[src/rtl/dice_pkg.sv]
// Shared constants, state encoding and field helper for the dice stage.
package dice_pkg;

    localparam int unsigned NUM_DICE = 5;
    localparam int unsigned DIE_W    = 3;
    localparam int unsigned DICE_W   = NUM_DICE * DIE_W;

    localparam logic [DIE_W-1:0] FACE_BLANK = '0;
    localparam logic [DIE_W-1:0] FACE_MIN   = 3'd1;
    localparam logic [DIE_W-1:0] FACE_MAX   = 3'd6;

    // Fibonacci taps 16,14,13,11 counted from the output end (bit 0): bits 0,2,3,5.
    localparam logic [15:0] LFSR_TAPS = 16'h002D;

    typedef enum logic [1:0] {
        IDLE,
        SPIN,
        SETTLE,
        DONE
    } state_t;

    // Extract the DIE_W-bit field for die idx from a packed vector.
    function automatic logic [DIE_W-1:0] die_field(input logic [15:0] vec, input int unsigned idx);
        return DIE_W'(vec >> (idx * DIE_W));
    endfunction

endpackage

[src/rtl/lfsr16.sv]
// 16-bit Fibonacci LFSR, shifting toward bit 0 with feedback into bit 15.
module lfsr16
    import dice_pkg::*;
(
    input  logic        clk,
    input  logic        reset_n,
    input  logic [15:0] seed,
    output logic [15:0] q
);

    logic fb;

    assign fb = ^(q & LFSR_TAPS);

    // Free-running shift; reloads the seed on reset.
    always_ff @(posedge clk or negedge reset_n) begin
        if (!reset_n) begin
            q <= seed;
        end else begin
            q <= {fb, q[15:1]};
        end
    end

endmodule

[src/rtl/dice_roller.sv]
// Dice stage: rerolls non-held dice from a free-running LFSR and reports
// completion with a one-cycle roll_done pulse.
// Optional build macro DICE_ANIM_EN adds a cosmetic SPIN phase before SETTLE.
module dice_roller
    import dice_pkg::*;
#(
    parameter logic [15:0] LFSR_SEED   = 16'hACE1,
    parameter int unsigned ANIM_CYCLES = 24,
    parameter int unsigned ANIM_STEP   = 4
) (
    input  logic        clk,
    input  logic        reset_n,
    input  logic        roll_trigger,
    input  logic        dice_clear,
    input  logic [4:0]  hold_sw,
    input  logic [1:0]  roll_cnt,
    output logic [14:0] dice_vals,
    output logic [4:0]  dice_sum,
    output logic        busy,
    output logic        roll_done,
    output logic        roll_reject
);

    localparam logic [15:0] SEED_EFF = (LFSR_SEED == '0) ? 16'h0001 : LFSR_SEED;

    if (ANIM_CYCLES == 0 || ANIM_STEP == 0) begin : g_bad_anim
        $error("dice_roller: ANIM_CYCLES and ANIM_STEP must be non-zero");
    end

    logic [15:0]       lfsr;
    state_t            state_q, state_d;
    logic [DICE_W-1:0] dice_q, dice_d;
    logic [4:0]        pend_q, pend_d;
    logic [4:0]        sum_q, sum_d;
    logic              done_q, done_d;
    logic              rej_q, rej_d;
    logic [4:0]        blank;
    logic [4:0]        face_sum;

`ifdef DICE_ANIM_EN
    localparam int unsigned CNT_W = $clog2(ANIM_CYCLES + ANIM_STEP + 1);
    logic [CNT_W-1:0] spin_q, spin_d;
    logic [CNT_W-1:0] step_q, step_d;
`endif

    lfsr16 u_lfsr (
        .clk     (clk),
        .reset_n (reset_n),
        .seed    (SEED_EFF),
        .q       (lfsr)
    );

    // Per-die blank flags and the running face total of the current dice.
    always_comb begin
        blank    = '0;
        face_sum = '0;
        for (int unsigned i = 0; i < NUM_DICE; i++) begin
            if (die_field({1'b0, dice_q}, i) == FACE_BLANK) begin
                blank = blank | (5'd1 << i);
            end
            face_sum = face_sum + 5'(die_field({1'b0, dice_q}, i));
        end
    end

    // Next-state and datapath update; dice_clear overrides everything.
    always_comb begin
        logic [DIE_W-1:0] f;
        f       = '0;
        state_d = state_q;
        dice_d  = dice_q;
        pend_d  = pend_q;
        sum_d   = sum_q;
        done_d  = 1'b0;
        rej_d   = 1'b0;
`ifdef DICE_ANIM_EN
        spin_d  = spin_q;
        step_d  = step_q;
`endif
        if (dice_clear) begin
            state_d = IDLE;
            dice_d  = '0;
            pend_d  = '0;
            sum_d   = '0;
        end else begin
            case (state_q)
                IDLE: begin
                    if (roll_trigger) begin
                        if ((roll_cnt == 2'd0 && |hold_sw) || roll_cnt == 2'd3) begin
                            rej_d = 1'b1;
                        end else begin
                            // Blank dice are always rerolled, whatever the hold switches say.
                            pend_d = (roll_cnt == 2'd0) ? '1 : (~hold_sw | blank);
`ifdef DICE_ANIM_EN
                            state_d = SPIN;
                            spin_d  = '0;
                            step_d  = '0;
`else
                            state_d = SETTLE;
`endif
                        end
                    end
                end
`ifdef DICE_ANIM_EN
                SPIN: begin
                    if (step_q == '0) begin
                        for (int unsigned i = 0; i < NUM_DICE; i++) begin
                            if ((pend_q & (5'd1 << i)) != '0) begin
                                f = die_field(lfsr, i);
                                f = ((f >= 3'd6) ? (f - 3'd6) : f) + 3'd1;
                                dice_d = (dice_d & ~(DICE_W'(7) << (i * DIE_W)))
                                       | (DICE_W'(f) << (i * DIE_W));
                            end
                        end
                    end
                    step_d = (step_q == CNT_W'(ANIM_STEP - 1)) ? '0 : step_q + 1'b1;
                    if (spin_q == CNT_W'(ANIM_CYCLES - 1)) begin
                        state_d = SETTLE;
                    end else begin
                        spin_d = spin_q + 1'b1;
                    end
                end
`endif
                SETTLE: begin
                    for (int unsigned i = 0; i < NUM_DICE; i++) begin
                        if ((pend_q & (5'd1 << i)) != '0) begin
                            f = die_field(lfsr, i);
                            if (f >= FACE_MIN && f <= FACE_MAX) begin
                                dice_d = (dice_d & ~(DICE_W'(7) << (i * DIE_W)))
                                       | (DICE_W'(f) << (i * DIE_W));
                                pend_d = pend_d & ~(5'd1 << i);
                            end
                        end
                    end
                    if (pend_d == '0) begin
                        state_d = DONE;
                    end
                end
                DONE: begin
                    done_d  = 1'b1;
                    sum_d   = face_sum;
                    state_d = IDLE;
                end
                default: begin
                    state_d = IDLE;
                end
            endcase
        end
    end

    // State and datapath registers.
    always_ff @(posedge clk or negedge reset_n) begin
        if (!reset_n) begin
            state_q <= IDLE;
            dice_q  <= '0;
            pend_q  <= '0;
            sum_q   <= '0;
            done_q  <= 1'b0;
            rej_q   <= 1'b0;
`ifdef DICE_ANIM_EN
            spin_q  <= '0;
            step_q  <= '0;
`endif
        end else begin
            state_q <= state_d;
            dice_q  <= dice_d;
            pend_q  <= pend_d;
            sum_q   <= sum_d;
            done_q  <= done_d;
            rej_q   <= rej_d;
`ifdef DICE_ANIM_EN
            spin_q  <= spin_d;
            step_q  <= step_d;
`endif
        end
    end

    assign dice_vals   = dice_q;
    assign dice_sum    = sum_q;
    assign busy        = (state_q != IDLE);
    assign roll_done   = done_q;
    assign roll_reject = rej_q;

endmodule
[config.mk]
export PLATFORM = ihp-sg13g2
export DESIGN_NAME = dice_roller
export DESIGN_NICKNAME = d
export VERILOG_FILES = /design/src/rtl/dice_pkg.sv /design/src/rtl/lfsr16.sv /design/src/rtl/dice_roller.sv
export SDC_FILE = /design/constraint.sdc
export NUM_CORES = 1
export LEC_CHECK = 0
export ABC_AREA = 1
export BUFFER_PORTS_ARGS = -buffer_cell sg13g2_buf_4
export CAP_MARGIN = 25
export CELL_PAD_IN_SITES_DETAIL_PLACEMENT = 0
export CELL_PAD_IN_SITES_GLOBAL_PLACEMENT = 1
export CORE_ASPECT_RATIO = 0.75
export CORE_MARGIN = 18
export CORE_UTILIZATION = 43
export DETAILED_ROUTE_END_ITERATION = 10
export PLACE_DENSITY = 0.76
export REMOVE_ABC_BUFFERS = 1
export SYNTH_ARGS = -nofsm -noshare
export SYNTH_HDL_FRONTEND = slang
export SYNTH_SLANG_ARGS = --single-unit
[constraint.sdc]
create_clock -name clk -period 2.6 [get_ports clk]
set_clock_uncertainty 0.2 [all_clocks]
set_input_delay 0.39 -clock clk [delete_from_list [all_inputs] [get_ports clk]]
set_output_delay 0.39 -clock clk [all_outputs]
set_load 0.02 [all_outputs]
==> impl_metrics.tcl, run 1 <==
set metrics [dict create \
    antenna_cells 0 \
    fp.dieW_um 153 \
    drt_iter0_drc 54 \
    ys_seq_area_share_pct 50.0 \
    tritoncts "built" \
    p_leak_uw 0.311 \
    maxCapViolations 0 \
    synthDistinctLibCells 28 \
    routed_wl_mm 7.88 \
    period_needed_ns 1.72 \
    grt.total_usage_pct 6.00 \
    place_area_sq_um 4930 \
    ant_nets 0 \
    viasPerCell 5.62 \
    grt_pass1_wl_mm 12.9 \
    first_pass_iters 4 \
    cts_resized 0 \
    via_count 1955 \
    cts_sinks 45 \
    drive_gt1_share_pct 22.7 \
    clockBufferDepth 2 \
    cts_max_level 3 \
    holdBufCountCts 0 \
    crit_type "reg2reg" \
    status "finished clean" \
    grt_overflow 0 \
    io_pins 34 \
    clockRootBuffer "buf_4" \
    ir_worst_vdd_mv 1.95 \
    max_slew_margin_pct 89.7 \
    p_sw_uw 298 \
    syn2layout_area_growth_pct 15.2 \
    synth-seq-cells 45 \
    arrival_ns 1.63 \
    tns_ns 0 \
    hpwl_mm 6.49 \
    wl_per_cell_um 22.6 \
    final_cell_area_sq_um 5070 \
    synth_area_sq_um 4410 \
    antenna_found_initial 0 \
    post-synth-top-area-fraction_pct 50.0 \
    worstSkewPairLatency_ns 0.23 \
    hp-class "reg2reg" \
    post-synth-top-area-cell "dfrbpq_1" \
    synth_warnings 1 \
    synthesis.instances 297 \
    dieArea_sq_um 18900 \
    p_per_area_nw_per_um2 291 \
    taps 0 \
    p_int_uw 1180 \
    synth_flop_cell "dfrbpq_1" \
    worstPathMaxFanout 5 \
    hold_viol 0 \
    seqCellArea_sq_um 2200 \
    grt_pass1_vias 2109 \
    min_period_over_period_pct 66.0 \
    grt_max_degree 9 \
    worstSetupEndpointType "flip-flop" \
    multi_input_comb_area_sq_um 1890 \
    rr_worst_depth 15 \
    p_comb_share_pct 14.5 \
    drc_errors 0 \
    io_buffers 33 \
    hold_depth 0 \
    setup_viol 0 \
    p_seq_share_pct 66.7 \
    start_kind "flip-flop" \
    path_clk_slew_ns 0.05 \
    maxSlewViolCount 0 \
    tightest_slew_ns 0.259 \
    clockPowerShare_pct 18.8 \
    nFillCells 575 \
    cts_setup_buffers 0 \
    cts_buffers 9 \
    rsz0062_at_grt "no" \
    die_h_um 124 \
    routabilityCongestion 0.484 \
    drv_fanout 0 \
    initial_core_util_pct 45.6 \
    swShare_pct 20.2 \
    rows 22 \
    synth_area_leaders "dfrbpq_1, nand2_1, o21ai_1" \
    max_freq_ghz 0.582 \
    coreArea_sq_um 9660 \
    syn_area_per_cell_sq_um 14.8 \
    cp.required_ns 2.52 \
    nets 358 \
]
-- cell families (layout without fill, tap and decap cells) --
logic type / after synthesis / after routing / share of synthesized area (%)
buffers and inverters: 50 / 101 / 7.04
DFF: 45 / 45 / 50.0
and+or+nand+nor: 143 / 143 / 28.6
AOI/OAI and AO/OA: 50 / 50 / 11.2
muxes: 2 / 2 / 0.824
xor gates and xnor gates: 7 / 7 / 2.31
-- flip-flops by register name, summed over array words and instances, names as in the netlist --
| signal | cells |
|---|---|
| roll_reject | 1 |
| roll_done | 1 |
| dice_sum | 5 |
| state_q | 2 |
| u_lfsr.q | 16 |
| pend_q | 5 |
| dice_vals | 15 |
-- layer usage --
| metal | track usage [%] | routed length, um | up-vias | part of all wire [%] |
|---|---|---|---|---|
| Metal3 | 11.0 | 4030 | 9 | 51 |
| Metal4 | 0 | 28 | 0 | 0.36 |
| Metal2 | 13.2 | 3820 | 851 | 48 |
| Metal5 | 0 | 0 | - | 0 |
| Metal1 | - | - | 1095 | - |
-- cell type report --
cell class              count  area share [%]
inverters                  49            5.97
clock buffers               9            2.57
repair buffers             40            10.4
flip-flops and latches     45            43.4
multi-input cells         202            37.3
clock inverters             3           0.322
-- power by group through the flow --
stage          combinational (uW)  clock, uW  sequential [uW]
2_1_floorplan                 130          0             1000
3_3_place_gp                  215          0              995
3_5_place_dp                  216          0              995
4_1_cts                       218        287              984
5_1_grt                       241        313              986
6_report                      214        278              984
-- cell usage after synthesis, types with 2 or more instances --
master,n
and2_1,4
nor3_1,4
nor2b_1,4
dfrbpq_1,45
inv_2,2
a21oi_2,5
inv_1,41
mux2_1,2
nand4_1,3
a21oi_1,9
a21o_1,3
nand2_1,44
xnor2_1,6
inv_4,6
nand2_2,22
nor2_1,18
nand3_1,25
o21ai_1,33
and3_1,4
nand2b_1,9
-- worst paths after layout --
| kind | slack [ns] | from | to |
|---|---|---|---|
| max reg2reg | 0.88 | dice_vals[1] | dice_sum[4] |
| max in group asynchronous | 1.47 | reset_n | dice_vals[7] |
| min in group asynchronous | 0.15 | reset_n | pend_q[3] |
| min reg2reg | 0.03 | u_lfsr.q[11] | u_lfsr.q[10] |
| min | 0.03 | u_lfsr.q[11] | u_lfsr.q[10] |
| max | 0.88 | dice_vals[1] | dice_sum[4] |
-- through the flow --
step	std cells	worst slack [ns]	util (%)	total power, uW	hold WS (ns)
2_1_floorplan	296	1.00	-	1130	0.00261
3_3_place_gp	336	0.861	51.0	1210	0.0212
3_5_place_dp	336	0.871	51.0	1210	0.0200
4_1_cts	348	0.879	52.5	1490	0.0322
5_1_grt	348	0.746	52.5	1540	0.0485
6_report	348	0.883	52.5	1480	0.0299
-- cell usage in the layout (no fill, tap or decap), drive strengths merged --
master,Yosys,routed
and2,4,4
and3,4,4
nand3,25,25
o21ai,33,33
nor4,1,1
or2,1,1
nand2b,9,9
inv,49,52
xor2,1,1
nor2,19,19
nand4,3,3
nand3b,1,1
nor3,4,4
nor2b,5,5
buf,1,49
a21o,3,3
nand2,66,66
xnor2,6,6
and4,1,1
a21oi,14,14
mux2,2,2
dfrbpq,45,45
-- critical path, stage by stage, from the launching register on --
cell	delay [ns]
dfrbpq_1	0.26
inv_4	0.05
nand2_2	0.04
nand3_1	0.11
nand3_1	0.10
nand3_1	0.16
nand2_2	0.08
nand2_1	0.06
nand3_1	0.07
nand2_2	0.07
nor2b_2	0.08
a21oi_2	0.08
or2_1	0.13
nand2_2	0.04
nand2_2	0.05
nand2_2	0.03
Power figures use the tool's default switching activity.
==> run 2, diff against run 1 <==
==> constraint.sdc (replaced) <==
create_clock -name clk -period 1.65 [get_ports clk]
set_clock_uncertainty 0.2 [all_clocks]
set_input_delay 0.2475 -clock clk [delete_from_list [all_inputs] [get_ports clk]]
set_output_delay 0.2475 -clock clk [all_outputs]
set_load 0.02 [all_outputs]
==> run 2 against run 1 <==
  * Clock power increased by 62%
  * Worst setup slack lost 0.85 ns
  * Via count up 0.51%
  * Count of clock-buffer cells in the layout unchanged
  * Maximum frequency grew 6.1%
  * Global-route usage is essentially flat
  * First-iteration DRC count up 37%
  * Non-clock buffer count is 13 higher
  * Power increased by 60%
  * Cell count rose by 3.7%
==> impl_metrics.tcl, run 2 (synthesis gave the netlist of run 1 again) <==
set metrics [dict create \
    drc_errors 0 \
    largest_reg_flops 16 \
    die_h_um 124 \
    dpl.cell_count 343 \
    path_clk_slew_ns 0.05 \
    p_per_area_nw_per_um2 452 \
    metal3_length_mm 3.98 \
    final_common_cell "inv_1" \
    holdPathEnd "u_lfsr.q[10]" \
    status "finished clean" \
    instances_no_fill 361 \
    drive_gt1_share_pct 24.9 \
    r2r_slack_ns 0.03 \
    first_pass_iters 4 \
    crit_path_max_incr_delay_ns 0.23 \
    hold_viol 0 \
    hold_path.startpoint "u_lfsr.q[11]" \
    maxCapViolations 0 \
    wl_metal4_um 32 \
    viasPerCell 5.44 \
    regMostFlops "u_lfsr.q" \
    worstPathMaxFanout 4 \
    io_buffers 33 \
    arrival_ns 1.54 \
    wl_per_cell_um 21.7 \
    dieArea_sq_um 18900 \
    hold_depth 0 \
    worstSkewPairLatency_ns 0.23 \
    maxSlewViolCount 0 \
    clockRootBuffer "buf_4" \
    total_power_uw 2360 \
    nets 371 \
    initial_core_util_pct 45.6 \
    cpMaxStageDelayCell "dfrbpq_2" \
    rsz0062_at_grt "yes" \
    grt_overflow 0 \
    p_leak_uw 0.304 \
    cts_max_level 3 \
    routabilityCongestion 0.486 \
    cp_num_buf_inv 1 \
    fp.dieW_um 153 \
    setup_viol 0 \
    cts_sinks 45 \
    max_freq_ghz 0.618 \
    routed_wl_mm 7.84 \
    clockBufferDepth 2 \
    drv_fanout 0 \
    max_slew_margin_pct 89.9 \
    coreArea_sq_um 9660 \
    start_kind "flip-flop" \
    ant_nets 0 \
    cp.required_ns 1.57 \
    rows 22 \
    ir_worst_vdd_mv 3.20 \
    crit_chain "inv_4 -> nand2_2 -> nand3_1 -> nand3_1 -> nand3_1 -> nand2_2 -> nand2_2 -> nand3_1 -> nand2_2 -> nor2b_2 -> a21oi_2 -> or2_1 -> nand2_2 -> nand2_2 -> nand2_2" \
    metal2_length_mm 3.82 \
    grt_max_degree 9 \
    cp_top_family "simple AND/OR/NAND/NOR gates" \
    tritoncts "built" \
    crit_top_cell "nand2_2" \
    min_period_over_period_pct 98.1 \
    grt_pass1_vias 2157 \
    antenna_found_initial 0 \
    r2r_end "dice_sum[4]" \
    crit_type "reg2reg" \
    period_needed_ns 1.62 \
    crit-reg2reg-launch "dice_vals[4]" \
    hpwl_mm 6.29 \
    syn2layout_area_growth_pct 18.3 \
    taps 0 \
    io_pins 34 \
    antenna_cells 0 \
    final_cell_mix "inv_1, nand2_1, buf_4" \
    via_count 1965 \
    worstSetupEndpointType "flip-flop" \
    grt_pass1_wl_mm 12.7 \
    cts_buffers 9 \
    grt.total_usage_pct 6.04 \
    drt_iter0_drc 74 \
    tightest_slew_ns 0.254 \
    rr_worst_depth 15 \
    hp-class "reg2reg" \
]
-- run 2: routing by layer --
metal   part of all wire [%]  GRT usage (%)
Metal4                  0.41              0
Metal2                    49           12.9
Metal3                    51           11.4
Metal5                     0              0
-- run 2: worst register-to-register path, stage by stage, from the launching register on --
cell and delay, ns:
dfrbpq_2 0.23, inv_4 0.04, nand2_2 0.04, nand3_1 0.12
nand3_1 0.09, nand3_1 0.15, nand2_2 0.07, nand2_2 0.06
nand3_1 0.07, nand2_2 0.06, nor2b_2 0.08, a21oi_2 0.08
or2_1 0.13, nand2_2 0.04, nand2_2 0.05, nand2_2 0.03
-- run 2: power breakdown --
part	switching (uW)	internal (uW)	total (uW)
Sequential	35.5	1520	1550
Clock	245	206	451
Combinational	205	149	354
-- run 2: layout make-up --
| cell class | instances | area [sq um] |
|---|---|---|
| clock buffers | 9 | 131 |
| clock inverters | 3 | 16.3 |
| fillers | 569 | 4450 |
| inverters | 49 | 303 |
| multi-input cells | 202 | 1900 |
| flip-flops and latches | 45 | 2220 |
| repair buffers | 53 | 648 |
-- run 2: metrics by stage --
| stage | setup TNS, ns | util, % | hold slack (ns) | setup WS [ns] | cell area (sq um) |
|---|---|---|---|---|---|
| floorplan | 0 | - | 0.00261 | 0.0508 | 4400 |
| global placement | 0 | 51.6 | 0.00891 | 0.0247 | 4980 |
| detailed placement | 0 | 51.6 | 0.00893 | 0.00151 | 4980 |
| CTS | 0 | 53.3 | 0.00888 | 0.00420 | 5150 |
| global route | -0.329 | 54.0 | 0.0336 | -0.142 | 5210 |
| finish | 0 | 54.0 | 0.0188 | 0.0316 | 5210 |
-- run 2: worst max path at each step --
stage | from | end | depth (start not counted)
6_report | dice_vals[4] | dice_sum[4] | 15
5_1_grt | dice_vals[1] | dice_sum[4] | 15
4_1_cts | dice_vals[5] | dice_sum[4] | 13
3_5_place_dp | dice_vals[4] | dice_sum[4] | 15
3_3_place_gp | dice_vals[2] | dice_sum[4] | 14
2_1_floorplan | dice_vals[1] | dice_sum[4] | 14
-- run 2: timing repair --
item	CTS	global route
gates cloned	0	0
endpoints found under the setup margin	2	3
resized for setup	3	5
setup buffers	0	4
endpoints found under the hold margin	1	4
pin swaps	1	13
hold buffers	1	1
==> run 3, diff against run 2 <==
--- a/config.mk
+++ b/config.mk
@@ -12,9 +12,9 @@
 export CELL_PAD_IN_SITES_GLOBAL_PLACEMENT = 1
 export CORE_ASPECT_RATIO = 0.75
 export CORE_MARGIN = 18
-export CORE_UTILIZATION = 43
+export CORE_UTILIZATION = 45
 export DETAILED_ROUTE_END_ITERATION = 10
-export PLACE_DENSITY = 0.76
+export PLACE_DENSITY = 0.79
 export REMOVE_ABC_BUFFERS = 1
 export SYNTH_ARGS = -nofsm -noshare
 export SYNTH_HDL_FRONTEND = slang
==> run 3 against run 2 <==
  * Critical path depth is 1 lower
  * Count of clock-buffer cells in the layout is the same
  * Combinational power about the same
  * Global-route usage is 0.22 points higher
  * Maximum frequency decreased by 1.6%
  * Sequential power hardly changed
  * First-iteration DRC count grew 24%
  * Critical path type unchanged
==> impl_metrics.tcl, run 3 (synthesis gave the netlist of run 1 again) <==
set metrics [dict create \
    max_freq_ghz 0.608 \
    viasPerCell 5.55 \
    grt_pass1_wl_mm 12.5 \
    hold_viol 0 \
    cts_buffers 9 \
    start_kind "flip-flop" \
    fp.dieW_um 150 \
    max_slew_margin_pct 89.9 \
    die_h_um 122 \
    metal2_length_mm 3.88 \
    worstPathMaxFanout 4 \
    min_period_over_period_pct 99.7 \
    coreArea_sq_um 9460 \
    io_buffers 33 \
    cts_sinks 45 \
    hpwl_mm 6.37 \
    drt_iter0_drc 92 \
    setup_viol 0 \
    maxSlewViolCount 0 \
    maxCapViolations 0 \
    antenna_found_initial 0 \
    initial_core_util_pct 46.6 \
    regMostFlops "u_lfsr.q" \
    metal3_length_mm 3.94 \
    largest_reg_flops 16 \
    crit_type "reg2reg" \
    drv_fanout 0 \
    grt_overflow 0 \
    fin_ws_ns 0.00477 \
    total_power_uw 2350 \
    grt.total_usage_pct 6.26 \
    place_ws_ns -0.00244 \
    period_needed_ns 1.65 \
    path_clk_slew_ns 0.05 \
    nets 373 \
    first_pass_iters 4 \
    crit_chain "inv_4 -> nand2_2 -> a21oi_2 -> nand3_1 -> nand3_1 -> nand3_1 -> nand3_1 -> nand2_2 -> nor2b_2 -> a21oi_2 -> or2_1 -> nand2_2 -> nand2_2 -> nand2_2" \
    drc_errors 0 \
    via_count 2014 \
    ir_worst_vdd_mv 3.91 \
    tightest_slew_ns 0.253 \
    ant_nets 0 \
    crit_path_max_incr_delay_ns 0.22 \
    rsz0062_at_grt "yes" \
    cp.required_ns 1.57 \
    dieArea_sq_um 18300 \
    p_per_area_nw_per_um2 451 \
    rows 22 \
    routabilityCongestion 0.487 \
    drive_gt1_share_pct 23.1 \
    nFillCells 540 \
    worstSetupEndpointType "flip-flop" \
    crit_top_cell "nand2_2" \
    io_pins 34 \
    taps 0 \
    tns_ns 0 \
    syn2layout_area_growth_pct 18.2 \
    clockBufferDepth 2 \
    status "finished clean" \
    cpMaxStageDelayCell "dfrbpq_1" \
    hp-class "in2async" \
    grt_pass1_vias 2110 \
    arrival_ns 1.56 \
    tritoncts "built" \
    cts_max_level 3 \
    routed_wl_mm 7.88 \
    wl_per_cell_um 21.7 \
    clockRootBuffer "buf_4" \
    final_cell_mix "inv_1, nand2_1, buf_4" \
    wl_metal4_um 43 \
    worstSkewPairLatency_ns 0.23 \
    p_leak_uw 0.295 \
    grt_max_degree 9 \
    antenna_cells 0 \
]
-- run 3: area by class of cell --
type	instances	area, sq um	share of cell area (%)
flip-flops and latches	45	2210	42.5
clock buffers	9	131	2.51
repair buffers	55	648	12.4
multi-input cells	202	1890	36.3
clock inverters	3	16.3	0.314
inverters	49	307	5.89
-- run 3: stage by stage --
step | area (sq um) | utilization (%) | cells | hold WS, ns
global placement | 4990 | 52.7 | 344 | 0.0147
CTS | 5160 | 54.6 | 358 | 0.0199
floorplan | 4400 | - | 296 | 0.00261
detailed placement | 4990 | 52.7 | 344 | 0.0137
global route | 5210 | 55.0 | 363 | 0.00574
finish | 5210 | 55.0 | 363 | 0.0260
-- run 3: path summary, 6_finish.rpt --
path                              start      endpoint  slack [ns]  cells past startpoint
min                             reset_n   roll_reject        0.03                      1
min in group clk           u_lfsr.q[11]  u_lfsr.q[10]        0.03                      0
max reg2reg                dice_vals[3]   dice_sum[4]       0.005                     14
max in group asynchronous       reset_n    state_q[0]        0.92                      2
max                        dice_vals[3]   dice_sum[4]       0.005                     14
min reg2reg                u_lfsr.q[11]  u_lfsr.q[10]        0.03                      0
-- run 3: timing repair --
item                                    in CTS  in global routing
endpoints found under the setup margin       3                  3
setup buffers                                1                  5
pin swaps                                    2                  5
endpoints found under the hold margin        1                  0
hold buffers                                 1                  0
resized for setup                            4                  2
-- run 3: layer usage --
| layer | vias up | share of wire [%] | GRT usage, % |
|---|---|---|---|
| Metal5 | - | 0.16 | 0 |
| Metal4 | 2 | 0.55 | 0 |
| Metal3 | 10 | 50 | 11.5 |
| Metal2 | 872 | 49 | 13.7 |
| Metal1 | 1130 | - | - |
-- run 3: report_power, final --
group	switching, uW	total (uW)	internal (uW)
Clock	237	444	206
Sequential	35.8	1550	1520
Combinational	206	352	146
-- run 3: critical path: cells and delay by family, from the launching register on --
kind | cells | cell delay [ns]
simple gates | 11 | 0.90
buf+inv | 1 | 0.04
flops | 1 | 0.22
compound gates | 2 | 0.19
